## config.mk

```make
export PLATFORM = ihp-sg13g2
export DESIGN_NAME = comb_interp_commutator
export DESIGN_NICKNAME = d
export VERILOG_FILES = /design/src/rtl/comb_interp_pkg.sv /design/src/rtl/comb_interp_fmt.sv /design/src/rtl/comb_interp_commutator.sv
export SDC_FILE = /design/constraint.sdc
export NUM_CORES = 1
export LEC_CHECK = 0
export BUFFER_PORTS_ARGS = -buffer_cell sg13g2_buf_2
export CAP_MARGIN = 20
export CORE_MARGIN = 18
export CORE_UTILIZATION = 28
export DETAILED_ROUTE_END_ITERATION = 6
export PLACE_DENSITY = 0.54
export SYNTH_ARGS = -nofsm -noshare
export SYNTH_HDL_FRONTEND = slang
export SYNTH_SLANG_ARGS = --single-unit
```

## constraint.sdc

```tcl
create_clock -name clk -period 1.3 [get_ports clk]
set_input_delay 0.195 -clock clk [delete_from_list [all_inputs] [get_ports clk]]
set_output_delay 0.195 -clock clk [all_outputs]
set_load 0.1 [all_outputs]
```

## src/rtl/comb_interp_pkg.sv

```systemverilog
// Shared types and constants for the four-phase comb interpolator commutator.
package comb_interp_pkg;

  localparam int NUM_PHASES = 4;
  localparam int PHASE_W    = 2;

  typedef enum logic [1:0] {
    IDLE,
    WAIT,
    EMIT
  } state_e;

endpackage

```

## src/rtl/comb_interp_fmt.sv

```systemverilog
// Phase-output formatter: arithmetic right shift by SHIFT, then narrowing to OUT_W.
// Build option COMB_INTERP_ROUND_SAT_EN selects round-half-up with saturation instead of wrap.
module comb_interp_fmt #(
  parameter int PH_W  = 20,
  parameter int OUT_W = 12,
  parameter int SHIFT = 6
) (
  input  logic signed [PH_W-1:0]  ph,
  output logic signed [OUT_W-1:0] out_data
);

`ifdef COMB_INTERP_ROUND_SAT_EN
  localparam logic signed [PH_W:0] HALF = {{PH_W{1'b0}}, 1'b1} << (SHIFT - 1);

  logic signed [PH_W:0] rounded;
  logic signed [PH_W:0] shifted;
  logic                 fits;

  always_comb begin
    rounded = {ph[PH_W-1], ph} + HALF;
    shifted = rounded >>> SHIFT;
    // The narrowed value is exact only when every dropped bit matches the kept sign bit.
    fits    = (&shifted[PH_W:OUT_W-1]) || !(|shifted[PH_W:OUT_W-1]);
    if (fits) begin
      out_data = shifted[OUT_W-1:0];
    end else if (shifted[PH_W]) begin
      out_data = {1'b1, {(OUT_W-1){1'b0}}};
    end else begin
      out_data = {1'b0, {(OUT_W-1){1'b1}}};
    end
  end
`else
  logic signed [PH_W-1:0] shifted;
  logic                   unused_high;

  assign shifted     = ph >>> SHIFT;
  assign out_data    = shifted[OUT_W-1:0];
  assign unused_high = ^shifted[PH_W-1:OUT_W];
`endif

endmodule

```

## src/rtl/comb_interp_commutator.sv

```systemverilog
// Controller/commutator for the four-phase comb interpolator: launches each input sample into
// phases E1..E4 and serialises their outputs E1 first. Build option: COMB_INTERP_ROUND_SAT_EN.
module comb_interp_commutator
  import comb_interp_pkg::*;
#(
  parameter int IN_W   = 11,
  parameter int PH_W   = 20,
  parameter int OUT_W  = 12,
  parameter int SHIFT  = 6,
  parameter int PH_LAT = 1
) (
  input  logic                    clk,
  input  logic                    rst,
  input  logic                    in_valid,
  output logic                    in_ready,
  input  logic signed [IN_W-1:0]  in_data,
  output logic                    ph_ce,
  output logic signed [IN_W-1:0]  ph_sample,
  input  logic signed [PH_W-1:0]  ph0,
  input  logic signed [PH_W-1:0]  ph1,
  input  logic signed [PH_W-1:0]  ph2,
  input  logic signed [PH_W-1:0]  ph3,
  output logic                    out_valid,
  input  logic                    out_ready,
  output logic signed [OUT_W-1:0] out_data,
  output logic [PHASE_W-1:0]      out_phase
);

  localparam int CNT_W = $clog2(PH_LAT + 1);
  localparam logic [PHASE_W-1:0] LAST_PHASE = PHASE_W'(NUM_PHASES - 1);

  state_e                 state_q, state_d;
  logic [CNT_W-1:0]       cnt_q, cnt_d;
  logic                   ph_ce_q, ph_ce_d;
  logic signed [IN_W-1:0] ph_sample_q, ph_sample_d;
  logic signed [PH_W-1:0] bank_q [NUM_PHASES];
  logic signed [PH_W-1:0] bank_d [NUM_PHASES];
  logic [PHASE_W-1:0]     out_phase_q, out_phase_d;
  logic                   in_hs, out_hs, launch;

  // The last output beat may overlap with accepting the next input.
  assign in_ready  = (state_q == IDLE) ||
                     (state_q == EMIT && out_phase_q == LAST_PHASE && out_ready);
  assign out_valid = (state_q == EMIT);
  assign in_hs     = in_valid && in_ready;
  assign out_hs    = out_valid && out_ready;

  assign ph_ce     = ph_ce_q;
  assign ph_sample = ph_sample_q;
  assign out_phase = out_phase_q;

  always_comb begin
    // NOTE: every _d gets a default first, so no path leaves one unassigned and infers a latch.
    state_d     = state_q;
    cnt_d       = cnt_q;
    ph_ce_d     = 1'b0;
    ph_sample_d = ph_sample_q;
    bank_d      = bank_q;
    out_phase_d = out_phase_q;
    launch      = 1'b0;

    unique case (state_q)
      IDLE: launch = in_hs;
      WAIT: begin
        if (cnt_q == '0) begin
          bank_d[0]   = ph0;
          bank_d[1]   = ph1;
          bank_d[2]   = ph2;
          bank_d[3]   = ph3;
          out_phase_d = '0;
          state_d     = EMIT;
        end else begin
          cnt_d = cnt_q - CNT_W'(1);
        end
      end
      EMIT: begin
        if (out_hs) begin
          if (out_phase_q != LAST_PHASE) begin
            out_phase_d = out_phase_q + PHASE_W'(1);
          end else begin
            state_d = IDLE;
            launch  = in_hs;
          end
        end
      end
      default: state_d = IDLE;
    endcase

    if (launch) begin
      state_d     = WAIT;
      ph_ce_d     = 1'b1;
      ph_sample_d = in_data;
      cnt_d       = CNT_W'(PH_LAT);
    end
  end

  always_ff @(posedge clk) begin
    // NOTE: non-blocking assignments, so every flop samples pre-edge values whatever the block order.
    if (rst) begin
      state_q     <= IDLE;
      cnt_q       <= '0;
      ph_ce_q     <= 1'b0;
      ph_sample_q <= '0;
      out_phase_q <= '0;
      // NOTE: the bank is a memory but is reset, because out_data must read zero right after reset.
      for (int i = 0; i < NUM_PHASES; i++) bank_q[i] <= '0;
    end else begin
      state_q     <= state_d;
      cnt_q       <= cnt_d;
      ph_ce_q     <= ph_ce_d;
      ph_sample_q <= ph_sample_d;
      out_phase_q <= out_phase_d;
      for (int i = 0; i < NUM_PHASES; i++) bank_q[i] <= bank_d[i];
    end
  end

  comb_interp_fmt #(
    .PH_W (PH_W),
    .OUT_W(OUT_W),
    .SHIFT(SHIFT)
  ) u_fmt (
    .ph      (bank_q[out_phase_q]),
    .out_data(out_data)
  );

endmodule

```

## ihp-sg13g2_excerpts/config.mk

```make
# Some lines of ihp-sg13g2/config.mk
# The design's config.mk overrides what is set with ?=.
export DONT_USE_CELLS += \
sg13g2_lgcp_1 \
sg13g2_sighold \
sg13g2_slgcp_1 \
sg13g2_dfrbp_2
export CORE_MARGIN ?= 17.5
export PLACE_DENSITY ?= 0.65
export MIN_ROUTING_LAYER    ?= Metal2
export MAX_ROUTING_LAYER    ?= Metal5
```

## ihp-sg13g2_excerpts/tech.lef

```lef
# Some lines of ihp-sg13g2/lef/sg13g2_tech.lef
LAYER Metal2
  TYPE ROUTING ;
  DIRECTION VERTICAL ;
  PITCH 0.48 ;
  WIDTH 0.20 ;
END Metal2
LAYER Metal3
  TYPE ROUTING ;
  DIRECTION HORIZONTAL ;
  PITCH 0.42 ;
  WIDTH 0.20 ;
END Metal3
LAYER Metal4
  TYPE ROUTING ;
  DIRECTION VERTICAL ;
  PITCH 0.48 ;
  WIDTH 0.20 ;
END Metal4
LAYER Metal5
  TYPE ROUTING ;
  DIRECTION HORIZONTAL ;
  PITCH 0.42 ;
  WIDTH 0.20 ;
END Metal5
# Some lines of ihp-sg13g2/lef/sg13g2_stdcell.lef
SITE CoreSite
  CLASS CORE ;
  SIZE 0.48 BY 3.78 ;
END CoreSite
```

## ihp-sg13g2_excerpts/setRC.tcl

```tcl
# Some lines of ihp-sg13g2/setRC.tcl
# Resistance in kohm and capacitance in pF, per um of wire. Final timing uses extracted values instead.
set_layer_rc -layer Metal2 -resistance 2.53519E-03 -capacitance 1.69121E-04
set_layer_rc -layer Metal3 -resistance 1.54329E-03 -capacitance 1.82832E-04
set_layer_rc -layer Metal4 -resistance 6.31424E-04 -capacitance 1.66454E-04
set_layer_rc -layer Metal5 -resistance 6.84051E-04 -capacitance 8.57431E-05
set_wire_rc -signal -resistance 2.07259E-03 -capacitance 1.73072E-04
set_wire_rc -clock -resistance 2.48603E-03 -capacitance 1.44812E-04
```

## ihp-sg13g2_excerpts/cells.lib

```liberty
/* Parts of the Liberty data used for synthesis and timing (excerpt, values as in the source). It
   holds, for a selection of cell families, the type with the most instances after synthesis (run
   1). It also covers part of the worst setup path after synthesis (run 1). Delay tables are given
   for some arcs of that path. Everything else is left out. */
/* ihp-sg13g2/lib/sg13g2_stdcell_typ_1p20V_25C.lib */
library (sg13g2_stdcell_typ_1p20V_25C) {
  delay_model : table_lookup;
  capacitive_load_unit (1,pf);
  leakage_power_unit : "1pW";
  time_unit : "1ns";
  voltage_unit : "1V";
  input_threshold_pct_fall : 50;
  input_threshold_pct_rise : 50;
  nom_temperature : 25;
  nom_voltage : 1.2;
  output_threshold_pct_fall : 50;
  output_threshold_pct_rise : 50;
  slew_lower_threshold_pct_fall : 20;
  slew_lower_threshold_pct_rise : 20;
  slew_upper_threshold_pct_fall : 80;
  slew_upper_threshold_pct_rise : 80;
  operating_conditions (sg13g2_stdcell_typ_1p20V_25C) {
    process : 1;
    temperature : 25;
    voltage : 1.2;
  }
  lu_table_template (TIMING_DELAY_7x7ds1) {
    variable_1 : input_net_transition;
    variable_2 : total_output_net_capacitance;
  }
  cell (sg13g2_a21oi_1) {
    area : 9.072;
    cell_leakage_power : 114.477;
    pin (Y) {
      direction : "output";
      function : "!((A1*A2)+B1)";
    }
    pin (A1) {
      direction : "input";
      capacitance : 0.00301392;
      rise_capacitance : 0.00298592;
      fall_capacitance : 0.00304192;
    }
    pin (A2) {
      direction : "input";
      capacitance : 0.00304949;
      rise_capacitance : 0.00309582;
      fall_capacitance : 0.00300316;
    }
    pin (B1) {
      direction : "input";
      capacitance : 0.00287829;
      rise_capacitance : 0.0029488;
      fall_capacitance : 0.00280779;
    }
  }
  cell (sg13g2_buf_1) {
    area : 7.2576;
    cell_leakage_power : 110.317;
    pin (X) {
      direction : "output";
      function : "A";
    }
    pin (A) {
      direction : "input";
      capacitance : 0.00226339;
      rise_capacitance : 0.00229273;
      fall_capacitance : 0.00223405;
    }
  }
  cell (sg13g2_buf_16) {
    area : 45.36;
    pin (X) {
      direction : "output";
      function : "A";
      timing () {
        related_pin : "A";
        timing_sense : positive_unate;
        timing_type : combinational;
        cell_rise (TIMING_DELAY_7x7ds1) {
          index_1 ("0.0186, 0.0966, 0.174, 0.3294, 0.6408, 1.263, 2.5074");
          index_2 ("0.001, 0.3744, 0.624, 1.0368, 1.728, 2.88, 4.8");
          values ( \
            "0.0559696, 0.129942, 0.174003, 0.246122, 0.366899, 0.567565, 0.901839", \
            "0.09361, 0.168776, 0.212744, 0.284899, 0.405533, 0.606663, 0.940961", \
            "0.118026, 0.195208, 0.238981, 0.311206, 0.431669, 0.632459, 0.966917", \
            "0.153532, 0.234971, 0.278392, 0.350112, 0.470125, 0.670778, 1.00496", \
            "0.20233, 0.294003, 0.336776, 0.408536, 0.527923, 0.72739, 1.06152", \
            "0.267844, 0.375442, 0.419163, 0.490642, 0.60992, 0.808407, 1.14129", \
            "0.357741, 0.487835, 0.534002, 0.609052, 0.728364, 0.926306, 1.25873" \
          );
        }
      }
    }
    pin (A) {
      direction : "input";
      capacitance : 0.0170499;
      rise_capacitance : 0.0173358;
      fall_capacitance : 0.016764;
    }
  }
  cell (sg13g2_dfrbpq_1) {
    area : 48.9888;
    cell_leakage_power : 510.516;
    pin (Q) {
      direction : "output";
      function : "IQ";
      timing () {
        related_pin : "CLK";
        timing_sense : non_unate;
        timing_type : rising_edge;
        cell_rise (TIMING_DELAY_7x7ds1) {
          index_1 ("0.0186, 0.0966, 0.174, 0.3294, 0.6408, 1.263, 2.5074");
          index_2 ("0.001, 0.0234, 0.039, 0.0648, 0.108, 0.18, 0.3");
          values ( \
            "0.156312, 0.221556, 0.264872, 0.336742, 0.456284, 0.655461, 0.98727", \
            "0.193883, 0.259702, 0.303134, 0.374646, 0.494267, 0.693571, 1.02603", \
            "0.219552, 0.28525, 0.328671, 0.400172, 0.519756, 0.718981, 1.05283", \
            "0.258003, 0.323679, 0.367198, 0.438686, 0.558207, 0.75734, 1.0894", \
            "0.313349, 0.378983, 0.422406, 0.494019, 0.613563, 0.812697, 1.14462", \
            "0.389671, 0.455303, 0.498808, 0.570266, 0.689911, 0.889149, 1.22102", \
            "0.492522, 0.55849, 0.601935, 0.673454, 0.793027, 0.992345, 1.32417" \
          );
        }
      }
    }
    pin (CLK) {
      direction : "input";
      capacitance : 0.00276968;
      rise_capacitance : 0.00296935;
      fall_capacitance : 0.00253673;
    }
    pin (D) {
      direction : "input";
      capacitance : 0.00141962;
      rise_capacitance : 0.00140953;
      fall_capacitance : 0.00142972;
    }
    pin (RESET_B) {
      direction : "input";
      capacitance : 0.00508666;
      rise_capacitance : 0.00509659;
      fall_capacitance : 0.00507838;
    }
    ff (IQ,IQN) {
      clear : "RESET_B'";
      clocked_on : "CLK";
      next_state : "D";
    }
  }
  cell (sg13g2_mux4_1) {
    area : 38.1024;
    cell_leakage_power : 464.975;
    pin (X) {
      direction : "output";
      function : "(A0*(!S0*!S1))+(A1*(S0*!S1))+(A2*(!S0*S1))+(A3*(S0*S1))";
    }
    pin (A0) {
      direction : "input";
      capacitance : 0.0027824;
      rise_capacitance : 0.00282588;
      fall_capacitance : 0.00273892;
    }
    pin (A1) {
      direction : "input";
      capacitance : 0.00275974;
      rise_capacitance : 0.00280055;
      fall_capacitance : 0.00271894;
    }
    pin (A2) {
      direction : "input";
      capacitance : 0.00278105;
      rise_capacitance : 0.0028228;
      fall_capacitance : 0.0027393;
    }
    pin (A3) {
      direction : "input";
      capacitance : 0.00284281;
      rise_capacitance : 0.00288339;
      fall_capacitance : 0.00280222;
    }
    pin (S0) {
      direction : "input";
      capacitance : 0.00824878;
      rise_capacitance : 0.00983066;
      fall_capacitance : 0.0066669;
    }
    pin (S1) {
      direction : "input";
      capacitance : 0.00501805;
      rise_capacitance : 0.0050733;
      fall_capacitance : 0.0049628;
    }
  }
  cell (sg13g2_nand2_1) {
    area : 7.2576;
    cell_leakage_power : 81.2456;
    pin (Y) {
      direction : "output";
      function : "!(A*B)";
    }
    pin (A) {
      direction : "input";
      capacitance : 0.00288593;
      rise_capacitance : 0.00292764;
      fall_capacitance : 0.00284422;
    }
    pin (B) {
      direction : "input";
      capacitance : 0.00297812;
      rise_capacitance : 0.00309603;
      fall_capacitance : 0.0028602;
    }
  }
  cell (sg13g2_nand3_1) {
    area : 9.072;
    pin (Y) {
      direction : "output";
      function : "!(A*B*C)";
      timing () {
        related_pin : "B";
        timing_sense : negative_unate;
        timing_type : combinational;
        cell_fall (TIMING_DELAY_7x7ds1) {
          index_1 ("0.0186, 0.0966, 0.174, 0.3294, 0.6408, 1.263, 2.5074");
          index_2 ("0.001, 0.0234, 0.039, 0.0648, 0.108, 0.18, 0.3");
          values ( \
            "0.0533148, 0.188643, 0.281644, 0.435409, 0.692412, 1.12095, 1.83511", \
            "0.0793009, 0.223065, 0.316535, 0.470481, 0.727995, 1.15692, 1.87092", \
            "0.0964369, 0.254611, 0.349713, 0.504202, 0.761771, 1.19054, 1.9057", \
            "0.119542, 0.308527, 0.411013, 0.569884, 0.82877, 1.25777, 1.97299", \
            "0.151558, 0.395689, 0.514605, 0.689952, 0.960926, 1.39386, 2.10871", \
            "0.19783, 0.52577, 0.675432, 0.886294, 1.19177, 1.65365, 2.38264", \
            "0.268195, 0.709684, 0.911292, 1.18024, 1.55747, 2.09096, 2.88425" \
          );
        }
      }
    }
    pin (A) {
      direction : "input";
      capacitance : 0.00287977;
      rise_capacitance : 0.00291574;
      fall_capacitance : 0.0028438;
    }
    pin (B) {
      direction : "input";
      capacitance : 0.00300949;
      rise_capacitance : 0.00311491;
      fall_capacitance : 0.00290407;
    }
    pin (C) {
      direction : "input";
      capacitance : 0.00297917;
      rise_capacitance : 0.00310025;
      fall_capacitance : 0.00285809;
    }
  }
}
```

Yosys cells after proc, flatten, opt, wreduce, memory -nomap -nowiden
Cells that the tools add are included.
{"block": "word_totals", "inputBits": 95, "regBits": 97, "output_inout_bits": 28, "wordCells": 60}
{"block": "op_classes", "n_mux": 19, "addsub": 2, "eq_ne": 12, "bitwise_logic": 3, "reduce_logical": 13, "magnitude_cmp": 1}
{"op": "$bmux 20 s2", "count": 1}
{"op": "$mux 18", "count": 2}
{"op": "$mux 2", "count": 6}
{"op": "$reduce_and 4->1", "count": 3}
{"op": "$ne 2x2->1 const B", "count": 4}
{"op": "$mux 1", "count": 7}
{"op": "$ne 3x3->1 const B", "count": 2}
{"op": "$pmux 2 s3", "count": 1}
{"op": "$eq 2x2->1 const B", "count": 2}
{"op": "$logic_and 1x1->1", "count": 4}
{"op": "$ne 2x1->1 const B", "count": 2}
{"op": "$pmux 2 s2", "count": 1}
{"op": "$reduce_bool 2->1", "count": 2}
{"op": "$ge 3x3->1 const B", "count": 1}
{"op": "$ne 3x1->1 const B", "count": 1}
{"op": "$not 2->3", "count": 1}
{"op": "$add 2x1->2 const B", "count": 1}
{"op": "$eq 2x1->1 const B", "count": 1}
{"op": "$logic_not 2->1", "count": 1}
{"op": "$not 1->1", "count": 2}
{"op": "$pmux 1 s2", "count": 1}
{"op": "$reduce_and 2->1", "count": 1}
{"op": "$reduce_or 2->1", "count": 1}
{"op": "$logic_or 1x1->1", "count": 1}
{"op": "$sub 1x1->1 const B", "count": 1}

Depth between registers and ports, before layout
Gate-level depths: netlist (run 1).
{"block": "logic_depth", "depth_word": 10, "depth_mapped": 6}

Cells and area by module
A second synthesis (run 1) with hierarchy kept.
{"block": "hier_totals", "cells_unflattened": 465, "hier_area_um2": 8413.4}
{"mod": "comb_interp_commutator", "cells_each": 453, "n_inst": 1, "seq_area_each_um2": 4751.9, "area_per_inst_um2": 8326.3}
{"mod": "comb_interp_fmt", "cells_each": 12, "n_inst": 1, "seq_area_each_um2": 0.0, "area_per_inst_um2": 87.1}

Worst setup path after synthesis (run 1)
Ideal clock, no wire load.
{"block": "synth_path", "path_kind": "reg-to-output", "start": "register out_phase_q[0], in the netlist out_phase[0]", "end": "output in_ready", "required_time_ns": 1.105, "n_path_buf": 1, "arrival_time_ns": 1.487, "path_stages_with_launch": 4, "path_slack_ns": -0.382, "cell_sequence": "dfrbpq_1 -> buf_16 -> nand3_1 -> a21oi_1"}
{"block": "synth_via", "elab_chain_cells": 4}
{"element": "start, declared", "line_no": "comb_interp_commutator.sv:38", "text": "logic [PHASE_W-1:0] out_phase_q, out_phase_d;"}
{"element": "start signal, assigned", "line_no": "comb_interp_commutator.sv:112", "text": "out_phase_q <= out_phase_d;"}
{"element": "$eq 2x2->1", "line_no": "comb_interp_commutator.sv:43", "text": "(state_q == EMIT && out_phase_q == LAST_PHASE && out_ready);"}
{"element": "$logic_and 1x1->1 (2 in series)", "line_no": "comb_interp_commutator.sv:43"}
{"element": "$logic_or 1x1->1", "line_no": "comb_interp_commutator.sv:42", "text": "assign in_ready = (state_q == IDLE) ||"}
{"element": "end, declared", "line_no": "comb_interp_commutator.sv:15", "text": "output logic in_ready,"}
Every way passes these cells.

Worst setup path after layout (run 1)
{"block": "layout_path", "start": "register out_phase_q[1], in the netlist out_phase[1]", "end": "output out_data[0]"}
{"block": "layout_via", "elab_chain_cells": 4}
{"element": "$not 2->3 (implied by the code)", "line_no": "comb_interp_commutator.sv:122", "text": ".ph (bank_q[out_phase_q]),"}
{"element": "$bmux 20 s2", "line_no": "comb_interp_commutator.sv:122"}
{"element": "$mux 18 (implied by the code) (2 in series)", "line_no": "comb_interp_commutator.sv:122"}
{"element": "end, declared", "line_no": "comb_interp_commutator.sv:25", "text": "output logic signed [OUT_W-1:0] out_data,"}
Every way passes these cells. The select of a mux whose other input is x is not followed.

Use of the excerpt's cells after synthesis (run 1)
{"lib_cell": "nand2_1", "count": 114, "total_area_um2": 827.4}
{"lib_cell": "dfrbpq_1", "count": 65, "total_area_um2": 3184.3}
{"lib_cell": "a21oi_1", "count": 57, "total_area_um2": 517.1}
{"lib_cell": "buf_1", "count": 16, "total_area_um2": 116.1}
{"lib_cell": "mux4_1", "count": 12, "total_area_um2": 457.2}
{"lib_cell": "nand3_1", "count": 3, "total_area_um2": 27.2}
{"lib_cell": "buf_16", "count": 1, "total_area_um2": 45.4}
{"lib_cell": "types not in the excerpt (14)", "count": 36, "total_area_um2": 435.5}
{"lib_cell": "total", "count": 304, "total_area_um2": 5610.1}

Slew, load and delay along the worst setup path after synthesis (run 1)
Ideal clock, no wire load.
{"block": "synth_launch", "path_kind": "reg-to-output", "launch_clk_at_ns": 0.0000}
{"lib_cell": "dfrbpq_1", "arc": "CLK to Q", "edge_in_out": "rise to rise", "input_slew_ns": 0.0000, "load_pF": 0.1173, "cell_delay_ns": 0.4730, "t_out_ns": 0.4730}
{"lib_cell": "buf_16", "arc": "A to X", "edge_in_out": "rise to rise", "input_slew_ns": 0.4798, "load_pF": 0.0406, "cell_delay_ns": 0.1863, "t_out_ns": 0.6593}
{"lib_cell": "nand3_1", "arc": "B to Y", "edge_in_out": "rise to fall", "input_slew_ns": 0.0442, "load_pF": 0.0147, "cell_delay_ns": 0.1463, "t_out_ns": 0.8056}
{"lib_cell": "a21oi_1", "arc": "A2 to Y", "edge_in_out": "fall to rise", "input_slew_ns": 0.1450, "load_pF": 0.1000, "cell_delay_ns": 0.6813, "t_out_ns": 1.4869}
{"block": "synth_capture", "arrival_time_ns": 1.4869, "required_time_ns": 1.1050, "path_slack_ns": -0.3819}

==> flow_summary.ini, run 1 <==
[yosys]
synth_seq_cells = 65
synth_area_leaders = dfrbpq_1 57%, nand2_1 15%, a21oi_1 9.2%
synth.avg_cell_area_sq_um = 18.5
netlist.area_leader.share_pct = 56.8
synth_top_area_cell = dfrbpq_1
ys_seq_area_share_pct = 56.8
syn_area_sq_um = 5610
synth_cells = 304
ys_types = 21
yosysWarnings = 1

[global_route]
grt-ovfl-total = 0
antenna_found_initial = 0
grt_pass1_vias = 2770
grt_pass1_wl_um = 18100
gr-usage-all-layers_pct = 5.25
grt_max_degree = 17

[setup_path]
crit_type = flip-flop to output pin
critPathArrivalTime_ns = 1.04
reg2reg_slack_ns = 0.20
r2r_end = out_phase[0]
cp_max_fo = 8
worstRegToRegCells = 6
crit-reg2reg-launch = state_q[0]
critPathCaptureType = output pin
critical_path.startpoint = out_phase[1]
start_kind = flip-flop
required_ns = 1.11
cp-endpoint = out_data[0]

[power]
total_power_mw = 6.12
p_per_area_nw_per_um2 = 771
leakage_nw = 777
vdd_drop_max_mv = 18.0

[routing]
ant_nets = 0
drt-total-wl_um = 11600
drt_first_pass_iters = 4
dr_total_vias = 2508
drc_errors = 0
viasPerCell = 5.01
routedWlPerCell_um = 23.2
drtIter0Drc = 72

[sta]
setup_slack_ns = 0.0686
timing_hold_violations_final = 0
layout_min_cycle_time_ns = 1.23
tightest_slew_ns = 0.221
rsz0062_at_grt = no
max_freq_mhz = 812
finalSetupViolations = 0
slew_headroom_pct = 91.2
drv_fanout = 1
fin_skew_ns = 0.00723
final.setup.tns_ns = 0
period_share_pct = 94.7
maxSlewViolCount = 0

[clocking]
cts_buffers = 17
worstSkewPairLatency_ns = 0.29
clockBufferDepth = 2
cts_tree = built
postCtsSetupRepairBufs = 0
hold_buffers = 0
path_clk_slew_ns = 0.03
clock_sinks = 65
htreeDepth = 4
root_buffer = buf_8

[status]
status = finished, violations left
violations = max-fanout violations

[floorplan]
die_y_um = 178
tap_cells = 0
start_util_pct = 28.4
core_area_sq_um = 19700
die_area_sq_um = 31500
die_x_um = 178
rows = 37
ios = 123

[run]
drv_cap = 0

[finish]
diodes = 0
fin_util_pct = 40.2
area_growth_pct = 41.6
drive_gt1_share_pct = 27.7
num-fill-cells = 1273
final_nets = 583
most-common-layout-cells = 114 x nand2_1, 83 x buf_2, 65 x tiehi, 63 x dfrbpq_1, 56 x a21oi_1
layout_commonest_cell = nand2_1

[placed_design]
dp_hpwl_um = 9270
place.gp.congestion = 0.512
pre_cts_slack_ns = 0.177
port_buffers = 90

[worst_hold_path]
hp-class = input pin to flip-flop
## metal layers
| layer | global-route usage (%) | vias up | wire length (um) |
|---|---|---|---|
| Metal5 | 0 | - | 0 |
| Metal4 | 0 | 0 | 78 |
| Metal3 | 8.76 | 18 | 5370 |
| Metal2 | 12.7 | 1087 | 6160 |
| Metal1 | - | 1403 | - |
## through the flow
step / cells / instance area [sq um] / hold WS, ns
after CTS: 501 / 7900 / 0.0453
after detailed placement: 469 / 7040 / 0.285
after global placement: 469 / 7040 / 0.284
after floorplan: 368 / 6100 / 0.277
final: 501 / 7940 / 0.0717
after global routing: 501 / 7940 / 0.0522
## critical path, stage by stage, from the launching register on
cell      delay (ns)
dfrbpq_2        0.22
buf_8           0.13
mux4_1          0.24
buf_4           0.15
## layout make-up
cell class | instances | area, sq um | share of cell area, %
clock buffer | 17 | 749 | 9.43
clock inverter | 15 | 81.6 | 1.03
multi-input combinational | 214 | 2160 | 27.2
sequential | 65 | 3190 | 40.1
tie | 65 | 472 | 5.94
timing repair buffer | 125 | 1300 | 16.3
## power by group
part	internal [mW]	switching [mW]
registers	2.85	0.0395
clock network	1.87	0.753
logic	0.218	0.385
## kinds of logic after synthesis
| kind of cell | after synthesis | synth area share, % |
|---|---|---|
| buf+inv | 24 | 4.82 |
| other cells | 1 | 0.129 |
| mux | 12 | 8.15 |
| flops | 65 | 56.8 |
| compound gates | 66 | 11.5 |
| simple gates | 136 | 18.6 |
## sequential cells by signal, indices dropped and copies added (netlist names)
signal / cells
out_phase: 2
state_q: 2
cnt_q: 1
bank_q: 48
ph_sample: 11
ph_ce: 1
## what timing repair did
action | in CTS | in global routing
cloned | 0 | 0
setup endpoints to repair | 7 | 7
gates resized for setup | 6 | 8
## cell usage after synthesis
| cell | number |
|---|---|
| nand2_2 | 7 |
| a21o_2 | 1 |
| dfrbpq_1 | 65 |
| nor2b_1 | 3 |
| buf_4 | 3 |
| buf_2 | 2 |
| a21oi_2 | 8 |
| tiehi | 1 |
| mux4_1 | 12 |
| nor2_1 | 1 |
| buf_1 | 16 |
| buf_8 | 2 |
| nor3_1 | 1 |
| nor2_2 | 1 |
| nand2_1 | 114 |
| or2_1 | 2 |
| nand3_1 | 3 |
| buf_16 | 1 |
| nand3b_1 | 1 |
| nand2b_1 | 3 |
| a21oi_1 | 57 |
## worst min-delay path by stage
| stage | start | endpoint | slack (ns) | depth (start not counted) |
|---|---|---|---|---|
| floorplan | bank_q[26] | bank_q[26] | 0.28 | 2 |
| global placement | bank_q[72] | bank_q[72] | 0.28 | 2 |
| detailed placement | bank_q[72] | bank_q[72] | 0.29 | 2 |
| CTS | ph2[13] | bank_q[33] | 0.05 | 3 |
| global route | ph2[17] | bank_q[37] | 0.05 | 3 |
| finish | ph2[17] | bank_q[37] | 0.07 | 3 |
No activity file was read; power rests on OpenSTA's default activity.
==> inputs of run 2 (changes only) <==
--- a/config.mk
+++ b/config.mk
@@ -7,7 +7,6 @@
 export LEC_CHECK = 0
 export BUFFER_PORTS_ARGS = -buffer_cell sg13g2_buf_2
 export CAP_MARGIN = 20
-export CORE_MARGIN = 18
 export CORE_UTILIZATION = 28
 export DETAILED_ROUTE_END_ITERATION = 6
 export PLACE_DENSITY = 0.54
==> run 2 against run 1 <==
- critical path depth did not move
- combinational power is 7.0% higher
- global-route usage barely moved
- register-to-register slack is essentially flat
- worst setup slack got worse by 0.0064 ns
- critical endpoint is now out_data[9]
- via count fell by 2.0%
- hold slack worse by 0.020 ns
- the flow still finishes with violations (max-fanout violations)
- clock-buffer cell count did not move
- critical path type unchanged
- largest cell class unchanged
- power increased by 0.71%
==> flow_summary.ini, run 2 (same netlist as run 1, synthesis figures left out) <==
[power]
p_sw_mw = 1.19
pwr-share-comb_pct = 10.5
total_power_mw = 6.17
vdd_drop_max_mv = 12.6
leakage_nw = 771
p_clk_share_pct = 42.6
intPower_mw = 4.98
seq_power_share_pct = 46.9
power_switching_share_pct = 19.2
p_per_area_nw_per_um2 = 744

[setup_path]
crit-reg2reg-launch = state_q[0]
crit_type = flip-flop to output pin
critPathMaxStageDelay_ns = 0.29
reg2reg_slack_ns = 0.20
crit_chain = buf_4 -> mux4_1 -> buf_16
critPathArrivalTime_ns = 1.04
r2r_end = bank_q[49]
worstRegToRegCells = 6
critPathCaptureType = output pin
cp_max_fo = 5
required_ns = 1.11
cp_slowest_cell = mux4_1
start_kind = flip-flop

[sta]
rsz0062_at_grt = no
tightest_slew_ns = 0.218
drv_fanout = 1
slew_headroom_pct = 91.3
period_share_pct = 95.2
finalSetupViolations = 0
maxSlewViolCount = 0
final.setup.tns_ns = 0
timing_hold_violations_final = 0
whs_ns = 0.0517
fin_skew_ns = 0.00512
max_freq_mhz = 808
layout_min_cycle_time_ns = 1.24

[routing]
routedWlPerCell_um = 22.9
drtIter0Drc = 84
viasPerCell = 4.82
dr_total_vias = 2459
drt_first_pass_iters = 4
drt-total-wl_um = 11700
ant_nets = 0
drc_errors = 0

[clocking]
worstSkewPairLatency_ns = 0.29
clock_sinks = 65
htreeDepth = 4
clockBufferDepth = 2
path_clk_slew_ns = 0.03
cts_buffers = 17
root_buffer = buf_8
cts_tree = built

[global_route]
grt_pass1_wl_um = 18100
grt_util_metal4_pct = 0
grt-ovfl-total = 0
gr-usage-all-layers_pct = 5.28
busiest_layer = Metal2
grt_util_metal3_pct = 8.68
antenna_found_initial = 0
grt_pass1_vias = 2796
use_metal2_pct = 12.8
grt_max_degree = 17

[worst_hold_path]
holdCritStartpoint = rst
hold_path_end = ph_sample[2]
worstHoldPathCells = 2
hp-class = input pin to flip-flop

[run]
drv_cap = 0

[finish]
area_growth_pct = 47.8
num-fill-cells = 1228
final_nets = 592
diodes = 0
multi_input_area_sq_um = 2160
top_register = bank_q
regArea_sq_um = 3190
drive_gt1_share_pct = 27.3
largest_reg_flops = 48
most-common-layout-cells = 114 x nand2_1, 81 x buf_2, 65 x tiehi, 63 x dfrbpq_1, 56 x a21oi_1
layout_commonest_cell = nand2_1

[floorplan]
start_util_pct = 28.4
rows = 37
tap_cells = 0
core_area_sq_um = 19700
die_x_um = 177
die_y_um = 177
die_area_sq_um = 31200
ios = 123

[status]
status = finished, violations left
violations = max-fanout violations

[placed_design]
place.gp.congestion = 0.491
port_buffers = 90
dp_hpwl_um = 9330
-- run 2: layer usage --
metal	routed length, um	part of all wire [%]	vias up
Metal1	-	-	1417
Metal2	6430	55	1033
Metal3	5210	45	9
Metal4	52	0.44	0
Metal5	0	0	-
-- run 2: cell type report --
type                            instances  share of cell area, %
Sequential cell                        65                   38.4
Multi-Input combinational cell        214                   26.0
Timing Repair Buffer                  134                   19.8
Clock buffer                           17                   9.04
Tie cell                               65                   5.69
Clock inverter                         15                  0.985
-- run 2: power by group through the flow --
stage          clock [mW]  sequential, mW  combinational, mW
6_report             2.63            2.89              0.645
5_1_grt              2.77            2.90              0.696
4_1_cts              2.68            2.89              0.651
3_5_place_dp            0            2.92              0.643
3_3_place_gp            0            2.92              0.638
2_1_floorplan           0            3.00              0.319
-- run 2: how the worst max path moves through the flow --
stage / from / end / slack, ns / depth (start not counted)
2_1_floorplan: out_phase[1] / out_data[0] / 0.01 / 3
3_3_place_gp: out_phase[0] / ph_sample[1] / 0.16 / 5
3_5_place_dp: out_phase[1] / ph_sample[9] / 0.13 / 5
4_1_cts: out_phase[1] / out_data[0] / 0.01 / 3
5_1_grt: out_phase[0] / out_data[9] / 0.005 / 3
6_report: out_phase[0] / out_data[9] / 0.06 / 3
-- run 2: through the flow --
stage	setup WS, ns	std cells	instance area [sq um]	util, %
floorplan	0.00993	368	6100	-
global placement	0.158	475	7400	37.5
detailed placement	0.127	475	7400	37.5
CTS	0.0136	510	8280	42.0
global route	0.00477	510	8290	42.0
finish	0.0622	510	8290	42.0
-- run 2: worst max-delay path, delay by kind of cell, from the launching register on --
kind / cells / cell delay [ns]
muxes: 1 / 0.29
DFF: 1 / 0.21
buffers and inverters: 2 / 0.25
-- run 2: what timing repair did --
item	CTS	global route
setup endpoints to repair	12	2
setup buffers	3	0
resized for setup	6	2
hold buffers	0	0
==> inputs of run 3 (changes only) <==
--- a/config.mk
+++ b/config.mk
@@ -7,9 +7,11 @@
 export LEC_CHECK = 0
 export BUFFER_PORTS_ARGS = -buffer_cell sg13g2_buf_2
 export CAP_MARGIN = 20
+export CELL_PAD_IN_SITES_DETAIL_PLACEMENT = 2
+export CELL_PAD_IN_SITES_GLOBAL_PLACEMENT = 2
 export CORE_UTILIZATION = 28
 export DETAILED_ROUTE_END_ITERATION = 6
-export PLACE_DENSITY = 0.54
+export PLACE_DENSITY = 0.75
 export SYNTH_ARGS = -nofsm -noshare
 export SYNTH_HDL_FRONTEND = slang
 export SYNTH_SLANG_ARGS = --single-unit
==> run 3 against run 2 <==
- the run still ends with max-fanout violations unresolved
- combinational power decreased by 2%
- cell area decreased by 1.4%
- sequential share of layout area increased by 0.55 points
- largest power group unchanged
==> flow_summary.ini, run 3 (same netlist as run 1, synthesis figures left out) <==
[setup_path]
required_ns = 1.11
cp-endpoint = out_data[4]
crit_type = flip-flop to output pin
critPathCaptureType = output pin
crit_chain = buf_8 -> mux4_1 -> buf_16
reg2reg_slack_ns = 0.14
cp_num_buf_inv = 2
critPathMaxStageDelay_ns = 0.29
cp_max_fo = 6
crit-reg2reg-launch = out_phase[1]
critPathTopFamily = multiplexers
cp_slowest_cell = mux4_1
critical_path.startpoint = out_phase[1]
r2r_end = ph_sample[8]
start_kind = flip-flop
crit_cells = 3
worstRegToRegCells = 8
critPathArrivalTime_ns = 1.04

[power]
seq_power_share_pct = 47.0
power_switching_share_pct = 19.4
vdd_drop_max_mv = 8.84
p_per_area_nw_per_um2 = 753
p_sw_mw = 1.19
intPower_mw = 4.96
p_clk_share_pct = 42.7
pwr-share-comb_pct = 10.2
leakage_nw = 764

[finish]
multi_input_area_sq_um = 2160
drive_gt1_share_pct = 27.4
regArea_sq_um = 3190
largest_reg_flops = 48
top_register = bank_q
most-common-layout-cells = 114 x nand2_1, 81 x buf_2, 65 x tiehi, 63 x dfrbpq_1, 56 x a21oi_1
layout_commonest_cell = nand2_1
final_nets = 589
num-fill-cells = 1323
diodes = 0
fin_util_pct = 41.4
area_growth_pct = 45.7

[routing]
viasPerCell = 4.89
drt_first_pass_iters = 4
routedWlPerCell_um = 25.1
drtIter0Drc = 72
ant_nets = 0
dr_total_vias = 2480
drt-total-wl_um = 12700
drc_errors = 0

[floorplan]
tap_cells = 0
start_util_pct = 28.4
rows = 37
core_area_sq_um = 19700
ios = 123
die_x_um = 177
die_area_sq_um = 31200
die_y_um = 177

[sta]
tightest_slew_ns = 0.233
rsz0062_at_grt = no
setup_slack_ns = 0.0695
final.setup.tns_ns = 0
drv_fanout = 1
max_freq_mhz = 813
maxSlewViolCount = 0
timing_hold_violations_final = 0
slew_headroom_pct = 90.7
layout_min_cycle_time_ns = 1.23
fin_skew_ns = 0.00343
period_share_pct = 94.7
finalSetupViolations = 0
whs_ns = 0.0653

[clocking]
clockBufferDepth = 2
worstSkewPairLatency_ns = 0.29
cts_tree = built
clock_sinks = 65
path_clk_slew_ns = 0.03
root_buffer = buf_8
htreeDepth = 4
cts_buffers = 17

[global_route]
grt-ovfl-total = 0
antenna_found_initial = 0
gr-usage-all-layers_pct = 5.85
grt_max_degree = 17
grt_pass1_wl_um = 20100
grt_pass1_vias = 2901

[placed_design]
place.gp.congestion = 0.517
pre_cts_slack_ns = 0.118
port_buffers = 90
dp_hpwl_um = 10400

[status]
status = finished, violations left
violations = max-fanout violations

[run]
drv_cap = 0

[worst_hold_path]
hp-class = input pin to flip-flop
## run 3: cell types whose count changed in the layout (fill, tap and decap cells not counted), sizes merged
cell	before	now
buf	151	148
## run 3: worst min path at each step
stage / slack [ns] / end / from / depth (start not counted)
2_1_floorplan: 0.28 / bank_q[26] / bank_q[26] / 2
3_3_place_gp: 0.29 / bank_q[46] / bank_q[46] / 2
3_5_place_dp: 0.29 / bank_q[37] / bank_q[37] / 2
4_1_cts: 0.05 / bank_q[33] / ph2[13] / 3
5_1_grt: 0.05 / bank_q[33] / ph2[13] / 3
6_report: 0.07 / state_q[1] / rst / 2
## run 3: power groups by stage
| stage | Combinational, mW | Clock, mW | Sequential (mW) |
|---|---|---|---|
| floorplan | 0.319 | 0 | 3.00 |
| global placement | 0.618 | 0 | 2.91 |
| CTS | 0.638 | 2.68 | 2.90 |
| global route | 0.685 | 2.78 | 2.90 |
| detailed placement | 0.631 | 0 | 2.92 |
| finish | 0.630 | 2.63 | 2.89 |
## run 3: cell type report
type	instances	share of cell area, %
flip-flops and latches	65	39.0
multi-input cells	214	26.4
repair buffers	131	18.7
clock buffers	17	9.17
tie cells	65	5.77
clock inverters	15	0.999
## run 3: what timing repair did
item | in CTS | in global routing
setup buffers | 1 | 3
pin swaps | 0 | 1
resized for setup | 8 | 2
endpoints found under the setup margin | 13 | 7
hold buffers | 0 | 0
## run 3: per-layer routing
| layer | GRT usage (%) | wire length, um | up-vias |
|---|---|---|---|
| Metal1 | - | - | 1415 |
| Metal2 | 14.6 | 7150 | 1061 |
| Metal4 | 0 | 10 | 0 |
| Metal5 | 0 | 0 | - |
| Metal3 | 9.34 | 5560 | 4 |
## run 3: stage by stage
| stage | area [sq um] | total power [mW] | std cells |
|---|---|---|---|
| after global placement | 7240 | 3.53 | 471 |
| after CTS | 8130 | 6.21 | 504 |
| after global routing | 8170 | 6.37 | 507 |
| after floorplan | 6100 | 3.31 | 368 |
| final | 8170 | 6.16 | 507 |
| after detailed placement | 7240 | 3.55 | 471 |
